## config.mk

```make
export PLATFORM = ihp-sg13g2
export DESIGN_NAME = mem_req_queue
export DESIGN_NICKNAME = d
export VERILOG_FILES = /design/src/rtl/mem_req_queue.sv
export SDC_FILE = /design/constraint.sdc
export NUM_CORES = 1
export LEC_CHECK = 0
export ABC_AREA = 0
export BUFFER_PORTS_ARGS = -buffer_cell sg13g2_buf_2
export CELL_PAD_IN_SITES_DETAIL_PLACEMENT = 1
export CELL_PAD_IN_SITES_GLOBAL_PLACEMENT = 1
export CORE_MARGIN = 20
export CORE_UTILIZATION = 49
export CTS_CLUSTER_SIZE = 5
export DETAILED_ROUTE_END_ITERATION = 6
export PLACE_DENSITY_LB_ADDON = 0.1
export SYNTH_ARGS = -nofsm -noshare
export SYNTH_HDL_FRONTEND = slang
export SYNTH_SLANG_ARGS = --single-unit
```

## constraint.sdc

```tcl
create_clock -name clk -period 1.27 [get_ports clk]
set_input_delay 0.0635 -clock clk [delete_from_list [all_inputs] [get_ports clk]]
set_output_delay 0.0635 -clock clk [all_outputs]
set_load 0.02 [all_outputs]
```

## src/rtl/mem_req_queue.sv

```systemverilog
// mem_req_queue: DEPTH-entry command FIFO feeding a single-outstanding memory
// request issuer, with an in-order, back-pressured read response register.
module mem_req_queue #(
    parameter int DEPTH = 4,
    parameter int AW    = 4,
    parameter int DW    = 32,
    parameter int TW    = 2
) (
    input  logic                     clk,
    input  logic                     reset,
    input  logic                     cmd_valid_i,
    output logic                     cmd_ready_o,
    input  logic                     cmd_rnw_i,
    input  logic [AW-1:0]            cmd_addr_i,
    input  logic [DW-1:0]            cmd_wdata_i,
    input  logic [TW-1:0]            cmd_tag_i,
    output logic                     mem_req_o,
    output logic                     mem_rnw_o,
    output logic [AW-1:0]            mem_addr_o,
    output logic [DW-1:0]            mem_wdata_o,
    input  logic                     mem_ready_i,
    input  logic [DW-1:0]            mem_rdata_i,
    output logic                     rsp_valid_o,
    input  logic                     rsp_ready_i,
    output logic [DW-1:0]            rsp_rdata_o,
    output logic [TW-1:0]            rsp_tag_o,
    output logic [$clog2(DEPTH):0]   count_o,
    output logic                     busy_o
);
    localparam int PW = $clog2(DEPTH);

    typedef enum logic {IDLE = 1'b0, REQ = 1'b1} state_t;

    state_t          state_r, next_state_s;
    logic            rnw_mem_r   [DEPTH];
    logic [AW-1:0]   addr_mem_r  [DEPTH];
    logic [DW-1:0]   wdata_mem_r [DEPTH];
    logic [TW-1:0]   tag_mem_r   [DEPTH];
    logic [PW-1:0]   wr_ptr_r, rd_ptr_r;
    logic [PW:0]     count_r;
    logic            push_s, issue_s, done_s;
    logic            mem_req_r, mem_rnw_r;
    logic [AW-1:0]   mem_addr_r;
    logic [DW-1:0]   mem_wdata_r;
    logic [TW-1:0]   issue_tag_r;
    logic            rsp_valid_r;
    logic [DW-1:0]   rsp_rdata_r;
    logic [TW-1:0]   rsp_tag_r;

    assign cmd_ready_o = (count_r < (PW+1)'(DEPTH));
    assign push_s      = cmd_valid_i && cmd_ready_o;
    assign count_o     = count_r;
    assign busy_o      = (count_r != (PW+1)'(0)) || mem_req_r || rsp_valid_r;
    assign mem_req_o   = mem_req_r;
    assign mem_rnw_o   = mem_rnw_r;
    assign mem_addr_o  = mem_addr_r;
    assign mem_wdata_o = mem_wdata_r;
    assign rsp_valid_o = rsp_valid_r;
    assign rsp_rdata_o = rsp_rdata_r;
    assign rsp_tag_o   = rsp_tag_r;

    // Issuer next state; a read may only issue once the response slot is free or draining.
    always_comb begin
        next_state_s = state_r;
        issue_s      = 1'b0;
        done_s       = 1'b0;
        case (state_r)
            IDLE: begin
                if ((count_r != (PW+1)'(0)) &&
                    (!rnw_mem_r[rd_ptr_r] || !rsp_valid_r || rsp_ready_i)) begin
                    issue_s      = 1'b1;
                    next_state_s = REQ;
                end else begin
                    next_state_s = IDLE;
                end
            end
            REQ: begin
                if (mem_ready_i) begin
                    done_s       = 1'b1;
                    next_state_s = IDLE;
                end else begin
                    next_state_s = REQ;
                end
            end
            default: next_state_s = IDLE;
        endcase
    end

    // Issuer state register.
    always_ff @(posedge clk) begin
        if (reset) begin
            state_r <= IDLE;
        end else begin
            state_r <= next_state_s;
        end
    end

    // FIFO pointers and occupancy.
    always_ff @(posedge clk) begin
        if (reset) begin
            wr_ptr_r <= PW'(0);
            rd_ptr_r <= PW'(0);
            count_r  <= (PW+1)'(0);
        end else begin
            if (push_s) begin
                wr_ptr_r <= wr_ptr_r + PW'(1);
            end
            if (issue_s) begin
                rd_ptr_r <= rd_ptr_r + PW'(1);
            end
            case ({push_s, issue_s})
                2'b10:   count_r <= count_r + (PW+1)'(1);
                2'b01:   count_r <= count_r - (PW+1)'(1);
                default: count_r <= count_r;
            endcase
        end
    end

    // FIFO storage; contents are don't-care until written.
    always_ff @(posedge clk) begin
        if (push_s) begin
            rnw_mem_r[wr_ptr_r]   <= cmd_rnw_i;
            addr_mem_r[wr_ptr_r]  <= cmd_addr_i;
            wdata_mem_r[wr_ptr_r] <= cmd_wdata_i;
            tag_mem_r[wr_ptr_r]   <= cmd_tag_i;
        end
    end

    // Issue register, memory request and read response register.
    always_ff @(posedge clk) begin
        if (reset) begin
            mem_req_r   <= 1'b0;
            mem_rnw_r   <= 1'b0;
            mem_addr_r  <= {AW{1'b0}};
            mem_wdata_r <= {DW{1'b0}};
            issue_tag_r <= {TW{1'b0}};
            rsp_valid_r <= 1'b0;
            rsp_rdata_r <= {DW{1'b0}};
            rsp_tag_r   <= {TW{1'b0}};
        end else begin
            mem_req_r <= (next_state_s == REQ);
            if (issue_s) begin
                mem_rnw_r   <= rnw_mem_r[rd_ptr_r];
                mem_addr_r  <= addr_mem_r[rd_ptr_r];
                mem_wdata_r <= wdata_mem_r[rd_ptr_r];
                issue_tag_r <= tag_mem_r[rd_ptr_r];
            end
            if (done_s && mem_rnw_r) begin
                rsp_valid_r <= 1'b1;
                rsp_rdata_r <= mem_rdata_i;
                rsp_tag_r   <= issue_tag_r;
            end else if (rsp_ready_i) begin
                rsp_valid_r <= 1'b0;
            end
        end
    end
endmodule
```

## Word level (Yosys, flattened, before mapping)

Memory sizes are Yosys's and may differ from the RTL's. A register that Yosys moved wholly into a read port is not among the register bits.
Cells that the tools add are included.

| word-level totals | value |
|---|---|
| register bits after elaboration | 44 |
| bits in latches | 0 |
| RAM bits | 156 |
| ROM bits | 0 |
| input port bits | 76 |
| logic and storage cells | 45 |
| memories | 4 |

| operators by class | value |
|---|---|
| $add $sub $neg | 4 |
| multiply operators | 0 |
| divide/modulo/power cells | 0 |
| magnitude comparators | 1 |
| equality and inequality tests | 2 |
| shift-type cells | 0 |
| muxes and demuxes | 13 |
| bitwise logic cells | 1 |
| reduce and logical (&&, ||, !) cells | 12 |

Memories:

| name | depth | width | rd ports | clocked after memory_dff | wr ports | line | source |
|---|---|---|---|---|---|---|---|
| wdata_mem_r | 4 | 32 | 1 | 1 | 1 | 37 | `logic [DW-1:0] wdata_mem_r [DEPTH];` |
| addr_mem_r | 4 | 4 | 1 | 1 | 1 | 36 | `logic [AW-1:0] addr_mem_r [DEPTH];` |
| tag_mem_r | 4 | 2 | 1 | 1 | 1 | 38 | `logic [TW-1:0] tag_mem_r [DEPTH];` |
| rnw_mem_r | 4 | 1 | 1 | 1 | 1 | 35 | `logic rnw_mem_r [DEPTH];` |

Operators with widths:

| kind | number |
|---|---|
| $mux W1 | 9 |
| $pmux W3 S2 | 1 |
| $add A2 B1 Y2 const B | 2 |
| $logic_or A1 B1 Y1 | 4 |
| $mux W2 | 2 |
| $reduce_bool A2 Y1 | 2 |
| $add A3 B1 Y3 const B | 1 |
| $logic_and A1 B1 Y1 | 3 |
| $lt A3 B3 Y1 const B | 1 |
| $reduce_bool A3 Y1 | 1 |
| $sub A3 B1 Y3 const B | 1 |
| $eq A2 B1 Y1 const B | 1 |
| $eq A2 B2 Y1 const B | 1 |
| $logic_not A1 Y1 | 2 |
| $pmux W1 S2 | 1 |
| $not A1 Y1 | 1 |

## Logic depth before layout (Yosys ltp)

Gate-level depths: netlist of the first run.

| depth | value |
|---|---|
| word-level depth | 8 |
| depth in mapped cells | 8 |

## Worst setup path after synthesis of the first run

Ideal clock, no wire load.

| path | value |
|---|---|
| path type | flip-flop to flip-flop |
| start point | register count_r[2], in the netlist count_o[2] |
| end point | register mem_wdata_r[15], in the netlist mem_wdata_o[15], read port of wdata_mem_r |
| library setup time | 0.132 ns |
| data arrival time | 1.019 ns |
| required time | 1.138 ns |
| setup slack | 0.119 ns |
| stages on the path, launching flop included | 9 |
| buffers on the path | 4 |
| cells stage by stage | dfrbpq_1 -> buf_4 -> inv_1 -> a221oi_1 -> buf_2 -> buf_16 -> buf_16 -> nand2b_1 -> a21oi_2 |

| between the ends | value |
|---|---|
| cells in the longest elaborated chain, start to end | 4 |

Ends and longest elaborated chain:

| item | line | source |
|---|---|---|
| start: declaration | 40 | `logic [PW:0] count_r;` |
| start signal: assignment | 103 | `count_r <= (PW+1)'(0);` |
| start signal: assignment | 112 | `2'b10: count_r <= count_r + (PW+1)'(1);` |
| start signal: assignment | 113 | `2'b01: count_r <= count_r - (PW+1)'(1);` |
| $reduce_bool A3 Y1 | 69 | `if ((count_r != (PW+1)'(0)) &&` |
| $logic_and A1 B1 Y1 | 69 |  |
| $mux W1 | 69 |  |
| $mux W1 | 67 | `case (state_r)` |
| end: declaration | 44 | `logic [DW-1:0] mem_wdata_r;` |

Every way passes these cells.
A chain may end at the register's enable or synchronous reset.

==> out/results.txt, run 1 <==
HP Start = rsp_ready_i
Reg-to-Reg End = mem_addr_o[1]
Final Wtd Congestion = 0.5587
Sequential fraction of the synthesis area = 59.61%
Main area contributors after synthesis = dfrbpq_1, mux2_1, mux4_1, a21oi_2, nand2_1
Ports = 154
Most frequent cells in the layout = tiehi, dfrbpq_1, buf_2
Total CTS buffers = 57
Gr usage total = 8.922%
Clock Path Buffers = 3
Max-fanout violation count = 0
Max-slew violations = 0
Synth Cell Area = 19720 µm²
Post-layout min period = 1249 ps
Area leader, netlist = dfrbpq_1
Skew final = 12.55 ps
CTS H-tree lvls = 3
R2r setup slk = 20 ps
Synthesis Warnings = 1
CTS tree = done
Vias per cell = 5.326
ANT cells = 0
Share of layout cells above drive strength 1 = 25.91%
Fmax = 0.8004 GHz
Outcome = complete, no violations
Core Util, Final = 68.49%
Routed WL = 39770 µm
DRC errors left = 0
Reg clk slew, reported paths = 20 ps
Pwr dens = 1087 nW/µm²
VDD IR max = 16.78 mV
Mean Syn Cell Area = 25.62 µm²
Overflow after GRT = 0
Area grow syn2layout = 36.62%
Slew HR = 88.34%
Global-route wire length before repair = 60140 µm
Core box area = 39340 µm²
Worst setup EP type = register
Overall die height = 240.6 µm
Max incr delay on CP = 230 ps
Yosys cell types = 33
Die width = 240.6 µm
First-pass DRT Iterations = 4
Startpoint Class = register
Dpl hpwl = 27410 µm
Area share of the leading cell type in the synthesized netlist = 59.61%
# Taps = 0
Fillers = 2102
Total die area = 57910 µm²
Commonest non-fill, non-tap cell in the layout = tiehi
Setup TNS = 0 ps
Pre-CTS setup slack = -54.27 ps
Most frequent CP cell = buf_16
Gate Count Post-Synth = 770
Min-Delay Path Class = input port to register
Hold Path Stages = 5
DR vias = 7131
Setup CP Type = register to register
Final antenna-violating net count = 0
Max Cap Violations = 0
Final Hold Viols = 0
Crit path cell chain = mux4_1 -> a221oi_1 -> buf_8 -> buf_16 -> buf_16 -> nand2b_1 -> a21oi_2
Drt first-iter violations = 266
Setup ws final = 20.59 ps
Initial antenna violation count = 0
Worst Tran Pin Value = 292.4 ps
Critical Path AT = 1420 ps
Vias in the first global route = 8077
Leakage = 0.8903 µW
Critical-path top delay cell = mux4_1
Crit path required time = 1440 ps
Nets = 1417
Worst r2r path cells = 7
Largest net degree at the start of global routing = 9
CTS root buf = buf_8
RSZ-0062 raised after global routing = yes
CTS sink count = 240
Port buffer count = 153
Initial Utilization = 50.13%
DR WL/cell = 29.70 µm
Setup-failing EPs final = 0
Final period utilization = 98.38%
Yosys reg bits = 240
Hold path endpoint = rsp_valid_o
Top fanout value on the critical path = 8
Site Rows = 52
Worst-Skew Late Latency = 320 ps
[logic make-up (layout without fill, tap and decap cells)]
kind of cell              after synthesis  in the layout  share of synthesized area (%)
DFF                                   240            240                          59.61
xor gates and xnor gates                5              5                         0.3680
other                                   1            240                        0.03680
AOI/OAI and AO/OA                      82             82                          4.921
buffers and inverters                  66            396                          4.931
and+or+nand+nor                       180            180                          8.159
muxes                                 196            196                          21.98
[sequential cells by signal, indices dropped and copies added (netlist names), 3 cells and up, named ones only]
register and flops:
addr_mem_r 16, count_o 3, mem_addr_o 4, mem_wdata_o 32
rnw_mem_r 4, rsp_rdata_o 32, tag_mem_r 8, wdata_mem_r 128
[worst max path at each step]
stage / start / to / slack [ps]
2_1_floorplan: count_o[2] / mem_wdata_o[15] / 120
3_3_place_gp: register / rd_ptr_r[1] / 30
3_5_place_dp: register / mem_wdata_o[7] / -50
4_1_cts: register / mem_addr_o[1] / 2
5_1_grt: register / mem_addr_o[1] / -50
6_report: register / mem_addr_o[1] / 20
[timing repair]
| action | CTS | global route |
|---|---|---|
| pin swaps | 1 | 24 |
| hold buffers | 74 | 0 |
| endpoints found under the hold margin | 191 | 0 |
| setup buffers | 0 | 10 |
| resized for setup | 7 | 18 |
| endpoints found under the setup margin | 18 | 42 |
[Yosys cell counts]
cell type	n
nor3_1	3
a21oi_2	38
nor2b_1	2
nor2b_2	1
nand2_1	69
mux2_1	157
nand3_1	2
nor4_1	1
o21ai_1	4
nand2_2	39
buf_1	22
and2_1	1
a21o_1	1
nand2b_2	1
or2_1	1
tiehi	1
nand4_1	2
xnor2_1	5
a21oi_1	36
nor2_1	11
nand3b_1	2
a221oi_1	3
inv_1	8
buf_8	9
dfrbpq_1	240
buf_4	4
buf_2	15
nor3_2	2
nor2_2	2
or4_1	2
buf_16	8
nand2b_1	39
mux4_1	39
[where the power goes]
group / internal, µW / total, µW / switching [µW]
Sequential: 13400 / 14300 / 850
Clock: 5970 / 8500 / 2530
Combinational: 3930 / 6500 / 2570
Total: 23300 / 29300 / 5950
[layout make-up]
class,instances,area [µm²],share of cell area (%)
clock buffers,57,2390,8.867
multi-input cells,463,6993,25.95
flip-flops and latches,240,11760,43.64
inverters,8,43.55,0.1616
tie cells,240,1742,6.464
repair buffers,331,4021,14.92
[per-stage QoR]
stage	cells	power, µW	area (µm²)	hold slack (ps)
after floorplan	1009	18730	21460	169.3
after global placement	1197	19820	22970	233.5
after detailed placement	1198	19990	22980	239.2
after CTS	1329	28830	26630	41.16
after global routing	1339	30370	26950	63.91
final	1339	29280	26950	56.51
[metal layers]
metal | vias up | share of wire [%] | track usage [%] | routed length [µm]
Metal4 | 0 | 0.91 | 0 | 363
Metal2 | 3237 | 56 | 22.83 | 22200
Metal1 | 3850 | - | - | -
Metal3 | 44 | 43 | 13.83 | 17210
Metal5 | - | 0 | 0 | 0
[worst max-delay path: cells and delay by family, from the launching register on]
family,cells,cell delay (ps)
AO/OA/AOI/OAI,2,280
multiplexers,1,230
AND/OR/NAND/NOR,1,80
flip-flops,1,180
buffers and inverters,3,330
Note: power is estimated with default switching activity, not from simulation.
==> run 2: changes to the inputs <==
--- a/config.mk
+++ b/config.mk
@@ -7,13 +7,14 @@
 export LEC_CHECK = 0
 export ABC_AREA = 0
 export BUFFER_PORTS_ARGS = -buffer_cell sg13g2_buf_2
+export CAP_MARGIN = 10
 export CELL_PAD_IN_SITES_DETAIL_PLACEMENT = 1
 export CELL_PAD_IN_SITES_GLOBAL_PLACEMENT = 1
 export CORE_MARGIN = 20
 export CORE_UTILIZATION = 49
 export CTS_CLUSTER_SIZE = 5
 export DETAILED_ROUTE_END_ITERATION = 6
-export PLACE_DENSITY_LB_ADDON = 0.1
+export PLACE_DENSITY_LB_ADDON = 0.15
 export SYNTH_ARGS = -nofsm -noshare
 export SYNTH_HDL_FRONTEND = slang
 export SYNTH_SLANG_ARGS = --single-unit
==> out/results.txt, run 2 (same netlist as run 1, synthesis figures left out) <==
Largest register FFs = 128
Share of layout cells above drive strength 1 = 26.97%
Nets = 1409
Worst setup EP type = register
Pwr dens = 1086 nW/µm²
Layer with the highest usage = Metal2
Core box area = 39340 µm²
Largest net degree at the start of global routing = 9
DRC errors left = 0
Initial antenna violation count = 0
Top fanout value on the critical path = 8
VDD IR max = 19.54 mV
Post-layout min period = 1233 ps
Dpl hpwl = 27480 µm
# Taps = 0
Skew final = 10.71 ps
Post-route cell area = 26930 µm²
Startpoint Class = register
Reg-to-Reg End = mem_addr_o[2]
Area grow syn2layout = 36.51%
Global-route wire length before repair = 61650 µm
Placed cells = 1193
Routed WL = 40380 µm
Reg clk slew, reported paths = 20 ps
Drt first-iter violations = 245
Die width = 240.6 µm
Setup-failing EPs final = 0
R2r setup slk = 40 ps
Most frequent cells in the layout = tiehi, dfrbpq_1, buf_2
Crit path required time = 1470 ps
CTS tree = done
Vias in the first global route = 8181
Ports = 154
Metal4 usage = 0%
DR vias = 7330
Grt Metal3 use = 13.85%
Final Wtd Congestion = 0.5562
Vias per cell = 5.507
Final period utilization = 97.06%
Gr usage total = 9.169%
Overflow after GRT = 0
CTS H-tree lvls = 3
Final antenna-violating net count = 0
Setup CP Type = register to register
CTS sink count = 240
Min-Delay Path Class = input port to register
Port buffer count = 153
Clock Path Buffers = 3
ANT cells = 0
Commonest non-fill, non-tap cell in the layout = tiehi
Setup TNS = 0 ps
Critical Path AT = 1430 ps
First-pass DRT Iterations = 4
Pre-CTS setup slack = -10.80 ps
Largest reg by FF count = wdata_mem_r
DR WL/cell = 30.34 µm
Site Rows = 52
Fmax = 0.8112 GHz
Worst Setup EP = mem_addr_o[2]
RSZ-0062 raised after global routing = yes
Total CTS buffers = 57
Final Hold Viols = 0
Setup ws final = 37.29 ps
Max-slew violations = 0
Routing usage on Metal2 = 23.91%
Slew HR = 86.80%
Worst r2r path cells = 7
Leakage = 0.8914 µW
Outcome = complete, no violations
CTS root buf = buf_8
Initial Utilization = 50.13%
Worst Tran Pin Value = 330.9 ps
Total die area = 57910 µm²
Max-fanout violation count = 0
Overall die height = 240.6 µm
Max Cap Violations = 0
Placed Area = 22940 µm²
Final Non-Filler Cells = 1331
Worst-Skew Late Latency = 320 ps
Core Util, Final = 68.44%
[run 2: cell count changes in the layout (fill, tap and decap cells not counted), sizes merged]
cell         change
dlygate4sd3      -1
buf              -7
[run 2: repair_timing]
action	CTS	global route
hold buffers	73	0
hold endpoints to repair	190	0
setup endpoints to repair	42	88
gates resized for setup	1	33
pin swaps	1	16
setup buffers	2	6
[run 2: through the flow]
step / power [µW] / hold WS, ps
after global placement: 19710 / 235.6
after global routing: 30270 / 43.58
final: 29250 / 60.20
after floorplan: 18730 / 169.3
after CTS: 28610 / 45.58
after detailed placement: 19890 / 238.5
[run 2: area by class of cell]
class	instances	area, µm²
Fill cell	2105	12420
Sequential cell	240	11760
Tie cell	240	1742
Timing Repair Buffer	323	3988
Multi-Input combinational cell	463	7004
Clock buffer	57	2390
Inverter	8	43.55
[run 2: where the power goes]
part,internal [µW],switching (µW),total [µW]
sequential,13400,872,14300
clock,5970,2590,8550
combinational,3840,2550,6390
[run 2: worst min-delay path by stage]
stage | start | to | depth (start not counted)
final | reset | mem_wdata_o[20] | 3
after global routing | reset | mem_wdata_o[27] | 3
after CTS | reset | mem_wdata_o[27] | 3
after detailed placement | mem_rdata_i[30] | rsp_rdata_o[30] | 3
after global placement | mem_rdata_i[10] | rsp_rdata_o[10] | 3
after floorplan | mem_rdata_i[0] | rsp_rdata_o[0] | 2
[run 2: critical path: stages, from the launching register on]
cell	delay, ps
dfrbpq_2	190
mux4_1	230
a221oi_1	160
buf_2	160
buf_4	130
buf_8	90
nand2b_1	90
a21oi_2	60
[run 2: per-layer routing]
layer	share of wire, %	routed length (µm)	up-vias
Metal1	-	-	3836
Metal2	57	22820	3424
Metal3	43	17160	70
Metal4	0.99	399	0
Metal5	0	0	-
